### src/rtl/led_pattern_sequencer.sv
// led_pattern_sequencer: steps the 10-LED bank through four blink patterns.
// A phase accumulator sets the step rate from SW, and a debounced KEY press
// advances the mode.
// Ports: CLOCK_50 clock, reset async active-high, SW rate/freeze select,
//        KEY active-low button, LEDR pattern, mode current mode,
//        step_tick one-cycle pulse on each new pattern step.
module led_pattern_sequencer #(
   parameter int TICK_LIMIT = 50000000,
   parameter int DEBOUNCE   = 1000000,
   parameter int ACC_W      = 27
) (
   input  logic       CLOCK_50,
   input  logic       reset,
   input  logic [9:0] SW,
   input  logic       KEY,
   output logic [9:0] LEDR,
   output logic [1:0] mode,
   output logic       step_tick
);

   localparam int CNT_W = $clog2(DEBOUNCE + 1);

   typedef enum logic [1:0] {
      ALT   = 2'd0,
      CHASE = 2'd1,
      FILL  = 2'd2,
      BLINK = 2'd3
   } mode_t;

   logic [6:0]       step_q, step_d;
   logic [ACC_W-1:0] acc_q, acc_d;
   logic             sync1_q, sync2_q;
   logic             db_q, db_d;
   logic [CNT_W-1:0] cnt_q, cnt_d;
   logic             next_q, next_d;
   mode_t            mode_q, mode_d;
   logic [9:0]       led_q, led_d;
   logic             tick_q, tick_d;

   logic [ACC_W-1:0] acc_sum;
   logic             unused_sw;

   assign unused_sw = ^SW[8:7];

   function automatic logic [9:0] init_pat(input mode_t m);
      logic [9:0] p;
      case (m)
         ALT:     p = 10'h2AA;
         CHASE:   p = 10'h001;
         default: p = 10'h000;
      endcase
      return p;
   endfunction

   function automatic logic [9:0] step_pat(input mode_t m,
                                           input logic [9:0] v);
      logic [9:0] p;
      case (m)
         CHASE:   p = {v[8:0], v[9]};
         FILL:    p = (v == 10'h3FF) ? 10'h000 : {v[8:0], 1'b1};
         default: p = ~v;
      endcase
      return p;
   endfunction

   // Rate select: lowest-numbered set switch wins; SW[9] freezes.
   always_comb begin
      step_d = 7'd0;
      if (!SW[9]) begin
         if      (SW[0]) step_d = 7'd1;
         else if (SW[1]) step_d = 7'd2;
         else if (SW[2]) step_d = 7'd5;
         else if (SW[3]) step_d = 7'd10;
         else if (SW[4]) step_d = 7'd20;
         else if (SW[5]) step_d = 7'd50;
         else if (SW[6]) step_d = 7'd100;
      end
   end

   // Debounce: count while the synced level disagrees with the accepted
   // level; a press is reported as a registered pulse one edge later.
   always_comb begin
      db_d   = db_q;
      cnt_d  = '0;
      next_d = 1'b0;
      if (sync2_q != db_q) begin
         cnt_d = cnt_q + 1'b1;
         if (cnt_d == CNT_W'(DEBOUNCE)) begin
            cnt_d  = '0;
            db_d   = sync2_q;
            next_d = db_q;
         end
      end
   end

   assign acc_sum = acc_q + ACC_W'(step_q);

   // Mode change outranks a coincident step: acc restarts from zero.
   always_comb begin
      mode_d = mode_q;
      led_d  = led_q;
      acc_d  = acc_q;
      tick_d = 1'b0;
      if (next_q) begin
         mode_d = mode_t'(mode_q + 2'd1);
         led_d  = init_pat(mode_d);
         acc_d  = '0;
      end else if (step_q != 7'd0) begin
         if (acc_sum >= ACC_W'(TICK_LIMIT)) begin
            acc_d  = acc_sum - ACC_W'(TICK_LIMIT);
            led_d  = step_pat(mode_q, led_q);
            tick_d = 1'b1;
         end else begin
            acc_d = acc_sum;
         end
      end
   end

   always_ff @(posedge CLOCK_50 or posedge reset) begin
      if (reset) begin
         step_q  <= '0;
         acc_q   <= '0;
         sync1_q <= 1'b1;
         sync2_q <= 1'b1;
         db_q    <= 1'b1;
         cnt_q   <= '0;
         next_q  <= 1'b0;
         mode_q  <= ALT;
         led_q   <= 10'h2AA;
         tick_q  <= 1'b0;
      end else begin
         step_q  <= step_d;
         acc_q   <= acc_d;
         sync1_q <= KEY;
         sync2_q <= sync1_q;
         db_q    <= db_d;
         cnt_q   <= cnt_d;
         next_q  <= next_d;
         mode_q  <= mode_d;
         led_q   <= led_d;
         tick_q  <= tick_d;
      end
   end

   assign LEDR      = led_q;
   assign mode      = mode_q;
   assign step_tick = tick_q;

endmodule
### config.mk
export PLATFORM = ihp-sg13g2
export DESIGN_NAME = led_pattern_sequencer
export DESIGN_NICKNAME = d
export VERILOG_FILES = /design/src/rtl/led_pattern_sequencer.sv
export SDC_FILE = /design/constraint.sdc
export NUM_CORES = 1
export LEC_CHECK = 0
export ABC_AREA = 1
export BUFFER_PORTS_ARGS = -buffer_cell sg13g2_buf_4
export CAP_MARGIN = 20
export CELL_PAD_IN_SITES_DETAIL_PLACEMENT = 1
export CELL_PAD_IN_SITES_GLOBAL_PLACEMENT = 1
export CORE_ASPECT_RATIO = 1.75
export CORE_UTILIZATION = 28
export DETAILED_ROUTE_END_ITERATION = 8
export GPL_TIMING_DRIVEN = 0
export HOLD_SLACK_MARGIN = 0.06
export PLACE_DENSITY_LB_ADDON = 0.3
export SYNTH_ARGS = -nofsm -noshare
export SYNTH_HDL_FRONTEND = slang
export SYNTH_SLANG_ARGS = --single-unit
### constraint.sdc
create_clock -name CLOCK_50 -period 3.2 [get_ports CLOCK_50]
set_clock_uncertainty 0.2 [all_clocks]
set_input_delay 0.16 -clock CLOCK_50 [delete_from_list [all_inputs] [get_ports CLOCK_50]]
set_output_delay 0.16 -clock CLOCK_50 [all_outputs]
set_load 0.02 [all_outputs]
==> flow_summary.toml, run 1 <==
[run_status]
status = "complete, but fails checks"
violations = "max-fanout violations, negative setup slack"

[floorplanning]
dieArea_um2 = 39840
die_w_um = 158.6
boundaryPins = 26
tapCellCount = 0
core.rowCount = 56
initial_core_util = 0.2877
die_y_um = 251.3
core_area_um2 = 26010

[timing]
finalSetupViolations = 1
worst_pin_slew_ns = 0.2938
slew_headroom = 0.8828
worst_slack_ns = -0.1298
fin_crit_sh = 1.041
hold_viol = 0
drv_fanout = 1
finalMaxSlewViolations = 0
period_minus_slack_ns = 3.330
fmax_mhz = 300.3

[cells_and_area]
drive_above_1_share = 0.1333
area_delta_synth_final_pct = 31.94
diodes = 0
fin_util = 0.3795
nNetsFinal = 726

[logic_synthesis]
ys_types = 31
synth_area_leaders = "dfrbpq_1 46%, nand2_1 12%, inv_1 4.5%"
netlist_area_um2 = 7483
synth_top_area_share = 0.4649
synth.most_common_cell = "nand2_1"
synth_fp_nets = 550
ys_warn_count = 1
synth_common_cells = "119 x nand2_1, 71 x dfrbpq_1, 62 x inv_1"
yosys_register_bits = 71
yosysTopAreaCell = "dfrbpq_1"
postSynthAreaPerCell_um2 = 13.93
synth_cells = 537
synth_seq_area_share = 0.4649
ys.flop_type = "dfrbpq_1"

[clock_network]
numCtsBuffers = 17
insertion_delay_ns = 0.30
cts.clk_slew.worst_paths_ns = 0.03
clock_sinks = 71
cts-root-buf = "buf_8"
cts_tree = "built"
clk_path_buf_depth = 2
htree_levels = 4

[grt]
grt_max_degree = 17
grt_first_pass_wirelength_um = 25700
grt_use_total = 0.05745
globalRouteOverflowTotal = 0
grt_pass1_vias = 3817
antenna_found_initial = 0

[routing]
routed_wl_um = 18570
drcViolationCount = 0
postRouteAntennaNets = 0
firstDrtPassIters = 4
vias = 4206
drt_iter0_markers = 315
post_drt_wl_per_cell_um = 25.79
viasPerCell = 5.842

[run]
drv_cap = 0

[setup_path]
crit_type = "register to register"
cp-end-kind = "register"
critPathSlowestCell = "dfrbpq_2"
cp_max_fo = 3
crit_path_frequent_cell = "buf_1"
start_kind = "register"
cp.required_ns = 3.16
worst-endpoint-arrival_ns = 3.29
slowest_delay_ns = 0.19

[power]
power.leakage_uw = 0.9907
irDropWorstVdd_mv = 3.705
powerDensity_nw_per_um2 = 277.3

[place]
pre_cts_ws_ns = -0.3519
port_buffers = 23
dp_hpwl_um = 12320
globalplace.congestion = 0.4625

[hold_path]
hold_path.class = "register to register"
state kept, by name (all words and copies together) (netlist names):
| name | flops |
|---|---|
| acc_q | 27 |
| sync1_q | 1 |
| LEDR | 10 |
| step_q | 7 |
| step_tick | 1 |
| mode | 2 |
| next_q | 1 |
| db_q | 1 |
| cnt_q | 20 |
| sync2_q | 1 |
timing repair:
action,in CTS,in global routing
endpoints found under the setup margin,27,29
endpoints found under the hold margin,10,0
hold buffers,18,0
pin swaps,4,11
setup buffers,10,82
resized for setup,7,18
report_power, final:
part           total, µW  internal (µW)  switching, µW
sequential          1300           1270           27.0
clock               1080            756            327
combinational        352            163            189
total               2740           2190            544
per-stage QoR:
| stage | hold slack, ns | power (µW) | TNS [ns] | instance area (µm²) | std cells |
|---|---|---|---|---|---|
| 2_1_floorplan | -0.01642 | 1448 | 0 | 7483 | 537 |
| 3_3_place_gp | -0.01433 | 1495 | 0 | 7816 | 560 |
| 3_5_place_dp | -0.01496 | 1510 | -7.706 | 8005 | 586 |
| 4_1_cts | 0.07094 | 2623 | 0 | 9212 | 640 |
| 5_1_grt | 0.08652 | 2835 | -3.084 | 9872 | 720 |
| 6_report | 0.06734 | 2737 | -0.1298 | 9872 | 720 |
worst paths after layout:
path | startpoint | slack [ns] | to | cells after the start
worst max-delay path | step_q[1] | -0.13 | acc_q[2] | 37
worst min-delay path | cnt_q[0] | 0.07 | cnt_q[0] | 1
worst max register to register | step_q[1] | -0.13 | acc_q[2] | 37
worst min register to register | cnt_q[0] | 0.07 | cnt_q[0] | 1
min in group asynchronous | reset | 0.45 | LEDR[8] | 4
max in group asynchronous | reset | 1.92 | acc_q[9] | 5
worst max-delay path: cells and delay by family, from the launching register on:
kind                   cells  cell delay, ns
DFF                        1            0.19
and+or+nand+nor            3            0.31
buffers and inverters     33            2.34
AOI/OAI and AO/OA          1            0.13
area by class of cell:
type	count	area, µm²
multi-input cells	387	3524
repair buffers	157	1546
fillers	1916	16140
inverters	63	344.7
clock inverters	9	48.99
flip-flops and latches	71	3485
clock buffers	17	749.3
plain buffers	16	174.2
layout by cell type, fill, tap and decap left out, drive strengths merged:
cell type / count
buf: 172
nand2: 141
nand2b: 17
and2: 6
xor2: 6
nor4: 5
nor2b: 17
dfrbpq: 71
o21ai: 22
dlygate4sd3: 18
nor3: 24
nand3b: 4
xnor2: 16
nand3: 37
or2: 4
and3: 5
inv: 72
a21o: 3
a21oi: 13
nand4: 7
a22oi: 10
nor2: 49
or4: 1
metal layers:
metal	GRT usage	wire length [µm]	vias up
Metal3	0.06502	5768	133
Metal1	-	-	2143
Metal5	0	18	-
Metal4	0	996	2
Metal2	0.1805	11790	1928
kinds of logic (layout without fill, tap and decap cells):
logic type | count (synthesis) | in the layout | share of synthesized area
xor+xnor | 22 | 22 | 0.04268
buf+inv | 79 | 262 | 0.06935
flops | 71 | 71 | 0.4649
compound gates | 48 | 48 | 0.06203
simple gates | 317 | 317 | 0.3611
Power figures use the tool's default switching activity.
==> inputs of run 2 (changes only) <==
--- a/config.mk
+++ b/config.mk
@@ -12,6 +12,7 @@
 export CELL_PAD_IN_SITES_GLOBAL_PLACEMENT = 1
 export CORE_ASPECT_RATIO = 1.75
 export CORE_UTILIZATION = 28
+export CTS_CLUSTER_DIAMETER = 50
 export DETAILED_ROUTE_END_ITERATION = 8
 export GPL_TIMING_DRIVEN = 0
 export HOLD_SLACK_MARGIN = 0.06
==> constraint.sdc (replaced) <==
create_clock -name CLOCK_50 -period 3.95 [get_ports CLOCK_50]
set_clock_uncertainty 0.2 [all_clocks]
set_input_delay 0.1975 -clock CLOCK_50 [delete_from_list [all_inputs] [get_ports CLOCK_50]]
set_output_delay 0.1975 -clock CLOCK_50 [all_outputs]
set_load 0.02 [all_outputs]
==> run 2 against run 1 <==
  * The flow finishes with violations (max-fanout violations)
  * Cell count fell by 13%
  * Design area down 8.0%
  * Largest cell class unchanged
  * Die area did not move
  * Hold slack hardly changed
  * Via count is 14% lower
  * Largest power group unchanged
  * Global-route usage is essentially flat
  * Clock power decreased by 19%
  * Sequential share of layout area rose by 3.0 points
==> flow_summary.toml, run 2 (synthesis gave the netlist of run 1 again) <==
[cells_and_area]
largest_reg_flops = 27
nNetsFinal = 635
n_fill_cell = 1907
diodes = 0
mostFrequentLayoutCells = "119 x nand2_1, 71 x dfrbpq_1, 71 x inv_1"
top_register = "acc_q"
fin_util = 0.3491
drive_above_1_share = 0.1192
area_delta_synth_final_pct = 21.36
final_common_cell = "nand2_1"

[timing]
finalSetupViolations = 0
rsz0062_at_grt = "no"
finalMaxSlewViolations = 0
period_minus_slack_ns = 3.499
worst_pin_slew_ns = 0.2762
setup_tns_ns = 0
drv_fanout = 1
fmax_mhz = 285.8
slew_headroom = 0.8898
fin_crit_sh = 0.8859
hold_viol = 0

[grt]
grt_pass1_vias = 3768
grt_max_degree = 17
antenna_found_initial = 0
globalRouteOverflowTotal = 0
grt_first_pass_wirelength_um = 25450
grt_use_total = 0.05695

[setup_path]
crit_family = "simple AND/OR/NAND/NOR gates"
crit_type = "register to register"
rrSetupSlack_ns = 0.45
cp.depth = 23
cp_max_fo = 8
crit_path_frequent_cell = "nand2_2"
cp_num_buf_inv = 4
r2r_cells = 23
cp_cell_sequence = "nand2_2 -> o21ai_1 -> nand2_2 -> nand2_2 -> nand2_2 -> nand2_2 -> nand3_1 -> nand2_2 -> nand3_1 -> nor2b_2 -> nand4_1 -> nor3_2 -> nand4_1 -> and2_2 -> nand2_1 -> nand3_1 -> buf_8 -> buf_1 -> o21ai_1 -> buf_8 -> buf_1 -> nand2_2 -> o21ai_1"
critPathSlowestCell = "nor3_2"
cp.required_ns = 3.91
cp-end-kind = "register"
r2r-start = "step_q[0]"
start_kind = "register"
reg2reg_to = "LEDR[2]"
worst-endpoint-arrival_ns = 3.46
slowest_delay_ns = 0.25

[power]
p_total_uw = 2096
irDropWorstVdd_mv = 2.546
powerDensity_nw_per_um2 = 230.8
power.leakage_uw = 1.047

[routing]
vias = 3635
drcViolationCount = 0
drt_iter0_markers = 220
postRouteAntennaNets = 0
viasPerCell = 5.779
post_drt_wl_per_cell_um = 25.10
firstDrtPassIters = 5
routed_wl_um = 15790

[clock_network]
clk_path_buf_depth = 2
numCtsBuffers = 17
cts_setup_buffers = 0
cts_tree = "built"
cts-resized-gates = 0
htree_levels = 4
cts.clk_slew.worst_paths_ns = 0.03
cts-root-buf = "buf_8"
clock_sinks = 71
insertion_delay_ns = 0.30

[floorplanning]
boundaryPins = 26
die_y_um = 251.3
core_area_um2 = 26010
core.rowCount = 56
initial_core_util = 0.2877
die_w_um = 158.6
tapCellCount = 0
dieArea_um2 = 39840

[hold_path]
hold_path.class = "register to register"
hold_end = "cnt_q[0]"
hold-path-cell-count = 1
worst_hold_startpoint = "cnt_q[0]"

[place]
port_buffers = 23
globalplace.congestion = 0.4625
dp_hpwl_um = 12320

[run]
drv_cap = 0

[run_status]
status = "complete, but fails checks"
violations = "max-fanout violations"
==> run 2: cell types whose count changed in the layout (fill, tap and decap cells not counted), sizes merged <==
| cell | previous run | this run |
|---|---|---|
| dlygate4sd3 | 18 | 17 |
| buf | 172 | 82 |
==> run 2: area by class of cell <==
type	instances	area, µm²	area share
timing repair buffer	66	800.2	0.08811
clock inverter	9	48.99	0.005395
inverter	63	344.7	0.03796
multi-input combinational	387	3485	0.3838
clock buffer	17	749.3	0.08252
buffer	16	174.2	0.01918
sequential	71	3478	0.3830
==> run 2: where the power goes <==
group          internal, µW  switching (µW)  total [µW]
clock network           612             259         872
logic                  72.9             100         173
registers              1030            19.5        1050
total                  1720             379        2100
==> run 2: worst max-delay path by stage <==
stage | start | endpoint
6_report | step_q[0] | LEDR[2]
3_3_place_gp | step_q[0] | LEDR[2]
5_1_grt | step_q[0] | acc_q[23]
3_5_place_dp | step_q[0] | acc_q[23]
2_1_floorplan | step_q[0] | LEDR[2]
4_1_cts | step_q[0] | acc_q[23]
==> run 2: per-layer routing <==
| metal | part of all wire | up-vias | track usage | wire (µm) |
|---|---|---|---|---|
| Metal5 | 0 | - | 0 | 0 |
| Metal2 | 0.64 | 1618 | 0.1793 | 10160 |
| Metal1 | - | 1959 | - | - |
| Metal3 | 0.32 | 58 | 0.06424 | 5024 |
| Metal4 | 0.038 | 0 | 0 | 606 |
==> run 2: repair_timing <==
item,CTS,global route
hold endpoints to repair,9,0
endpoints found under the setup margin,0,0
hold buffers,17,0
==> run 2: per-stage QoR <==
step                      hold WS [ns]  setup WS, ns  instances  area (µm²)
final                          0.06745        0.4508        629        9081
after global routing           0.08652       0.03423        629        9081
after floorplan               -0.01642         1.469        537        7483
after global placement        -0.01433        0.9135        560        7816
after detailed placement      -0.01496        0.3981        586        8005
after CTS                      0.07094        0.3781        629        9081
==> run 2: worst reg2reg max path: stages, from the launching register on <==
cell      delay [ns]
dfrbpq_1        0.20
nand2_2         0.07
o21ai_1         0.16
nand2_2         0.09
nand2_2         0.06
nand2_2         0.06
nand2_2         0.04
nand3_1         0.15
nand2_2         0.10
nand3_1         0.22
nor2b_2         0.11
nand4_1         0.24
nor3_2          0.25
nand4_1         0.19
and2_2          0.15
nand2_1         0.04
nand3_1         0.11
buf_8           0.11
buf_1           0.17
o21ai_1         0.17
buf_8           0.11
buf_1           0.23
nand2_2         0.08
o21ai_1         0.05
==> inputs of run 3 (changes only) <==
==> constraint.sdc (replaced) <==
create_clock -name CLOCK_50 -period 3.85 [get_ports CLOCK_50]
set_clock_uncertainty 0.2 [all_clocks]
set_input_delay 0.1925 -clock CLOCK_50 [delete_from_list [all_inputs] [get_ports CLOCK_50]]
set_output_delay 0.1925 -clock CLOCK_50 [all_outputs]
set_load 0.02 [all_outputs]
==> run 3 against run 2 <==
  * The flow still finishes with violations (max-fanout violations)
  * Count of clock-buffer cells in the layout did not move
  * Register-to-register slack about the same
  * Maximum frequency rose by 3.1%
  * Critical endpoint unchanged
  * Combinational power up 2%
==> flow_summary.toml, run 3 (synthesis gave the netlist of run 1 again) <==
[timing]
worst_pin_slew_ns = 0.2789
hold_ws_ns = 0.06746
finalMaxSlewViolations = 0
hold_viol = 0
worst_slack_ns = 0.4551
finalSetupViolations = 0
drv_fanout = 1
rsz0062_at_grt = "no"
fmax_mhz = 294.6
fin_crit_sh = 0.8818
period_minus_slack_ns = 3.395
slew_headroom = 0.8888
setup_tns_ns = 0

[setup_path]
reg2reg_to = "LEDR[2]"
cp_cell_sequence = "nand2_2 -> o21ai_1 -> nand2_2 -> nand2_2 -> nand2_2 -> nand2_2 -> nand3_1 -> a21oi_1 -> nand4_1 -> nor2_1 -> nand3_1 -> nor3_1 -> nand3_1 -> nand2_1 -> nand3_1 -> buf_8 -> buf_1 -> o21ai_1 -> buf_8 -> buf_1 -> nand2_2 -> o21ai_1"
rrSetupSlack_ns = 0.46
endpoint = "LEDR[2]"
crit_type = "register to register"
start_kind = "register"
r2r_cells = 22
cp-end-kind = "register"
r2r-start = "step_q[0]"
crit_path_frequent_cell = "nand2_2"
cp-startpoint = "step_q[0]"
cp.depth = 22
crit_family = "simple AND/OR/NAND/NOR gates"
cp_max_fo = 8
slowest_delay_ns = 0.23
worst-endpoint-arrival_ns = 3.36
critPathSlowestCell = "buf_1"
cp.required_ns = 3.81
cp_num_buf_inv = 4

[floorplanning]
core_area_um2 = 26010
tapCellCount = 0
die_y_um = 251.3
die_w_um = 158.6
boundaryPins = 26
dieArea_um2 = 39840
initial_core_util = 0.2877
core.rowCount = 56

[cells_and_area]
area_delta_synth_final_pct = 21.78
diodes = 0
fin_util = 0.3503
n_fill_cell = 1907
regArea_um2 = 3478
nNetsFinal = 638
top_register = "acc_q"
largest_reg_flops = 27
multi_input_area_um2 = 3485
mostFrequentLayoutCells = "119 x nand2_1, 71 x dfrbpq_1, 71 x inv_1"
drive_above_1_share = 0.1218
final_common_cell = "nand2_1"

[grt]
grt_pass1_vias = 3768
antenna_found_initial = 0
globalRouteOverflowTotal = 0
grt_use_total = 0.05695
grt_max_degree = 17
grt_first_pass_wirelength_um = 25450

[clock_network]
htree_levels = 4
cts.clk_slew.worst_paths_ns = 0.03
insertion_delay_ns = 0.30
cts_tree = "built"
numCtsBuffers = 17
clk_path_buf_depth = 2
cts-resized-gates = 0
clock_sinks = 71
cts-root-buf = "buf_8"

[routing]
post_drt_wl_per_cell_um = 25.12
vias = 3659
drt_iter0_markers = 235
routed_wl_um = 15880
drcViolationCount = 0
firstDrtPassIters = 6
viasPerCell = 5.790
postRouteAntennaNets = 0

[power]
power.internal_uw = 1760
pwr-share-clk = 0.416
combPwrFrac = 0.082
p_total_uw = 2151
power.switching_uw = 389.3
power_frac_seq = 0.501
powerDensity_nw_per_um2 = 236.0
power.leakage_uw = 1.045
irDropWorstVdd_mv = 2.616
swShare = 0.1810

[place]
dp_hpwl_um = 12320
port_buffers = 23
globalplace.congestion = 0.4625
pre_cts_ws_ns = 0.2981

[hold_path]
hold_path.class = "register to register"

[run_status]
status = "complete, but fails checks"
violations = "max-fanout violations"

[run]
drv_cap = 0
run 3: changes by cell type in the layout (fill, tap and decap cells not counted), sizes merged:
cell,before,now
buf,82,85
run 3: worst min-delay path by stage:
stage              from       end  slack, ns  cells past startpoint
3_3_place_gp    sync1_q   sync2_q      -0.01                      0
2_1_floorplan   sync1_q   sync2_q      -0.02                      0
4_1_cts           reset   LEDR[8]       0.07                      3
5_1_grt           reset   LEDR[8]       0.09                      3
3_5_place_dp    sync1_q   sync2_q      -0.01                      0
6_report       cnt_q[0]  cnt_q[0]       0.07                      1
run 3: through the flow:
stage / area [µm²] / std cells
after detailed placement: 8005 / 586
after CTS: 9081 / 629
after global placement: 7816 / 560
after floorplan: 7483 / 537
final: 9112 / 632
after global routing: 9112 / 632
run 3: what timing repair did:
action / 4_1_cts / 5_1_grt
endpoints found under the hold margin: 9 / 0
setup endpoints to repair: 0 / 16
hold buffers: 17 / 0
setup buffers: 0 / 3
run 3: routing by layer:
layer / up-vias / wire [µm] / global-route usage
Metal1: 1962 / - / -
Metal3: 60 / 5019 / 0.06424
Metal4: 0 / 567 / 0
Metal5: - / 0 / 0
Metal2: 1637 / 10290 / 0.1793
run 3: final cells by class:
type / count / share of cell area
buffer: 16 / 0.01912
multi-input combinational: 387 / 0.3825
clock buffer: 17 / 0.08224
sequential: 71 / 0.3817
timing repair buffer: 69 / 0.09120
inverter: 63 / 0.03783
clock inverter: 9 / 0.005376
run 3: worst reg2reg max path: stages (launching register included):
cell and delay [ns]:
dfrbpq_1 0.20, nand2_2 0.07, o21ai_1 0.16, nand2_2 0.09, nand2_2 0.06, nand2_2 0.06, nand2_2 0.04, nand3_1 0.15
a21oi_1 0.19, nand4_1 0.18, nor2_1 0.18, nand3_1 0.16, nor3_1 0.22, nand3_1 0.16, nand2_1 0.09, nand3_1 0.13
buf_8 0.11, buf_1 0.17, o21ai_1 0.17, buf_8 0.11, buf_1 0.23, nand2_2 0.08, o21ai_1 0.05
run 3: power groups by stage:
stage,clock network [µW],registers [µW],logic [µW]
floorplan,0,1080,122
global placement,0,1090,155
detailed placement,0,1090,170
CTS,915,1080,180
global route,945,1080,202
finish,895,1080,177
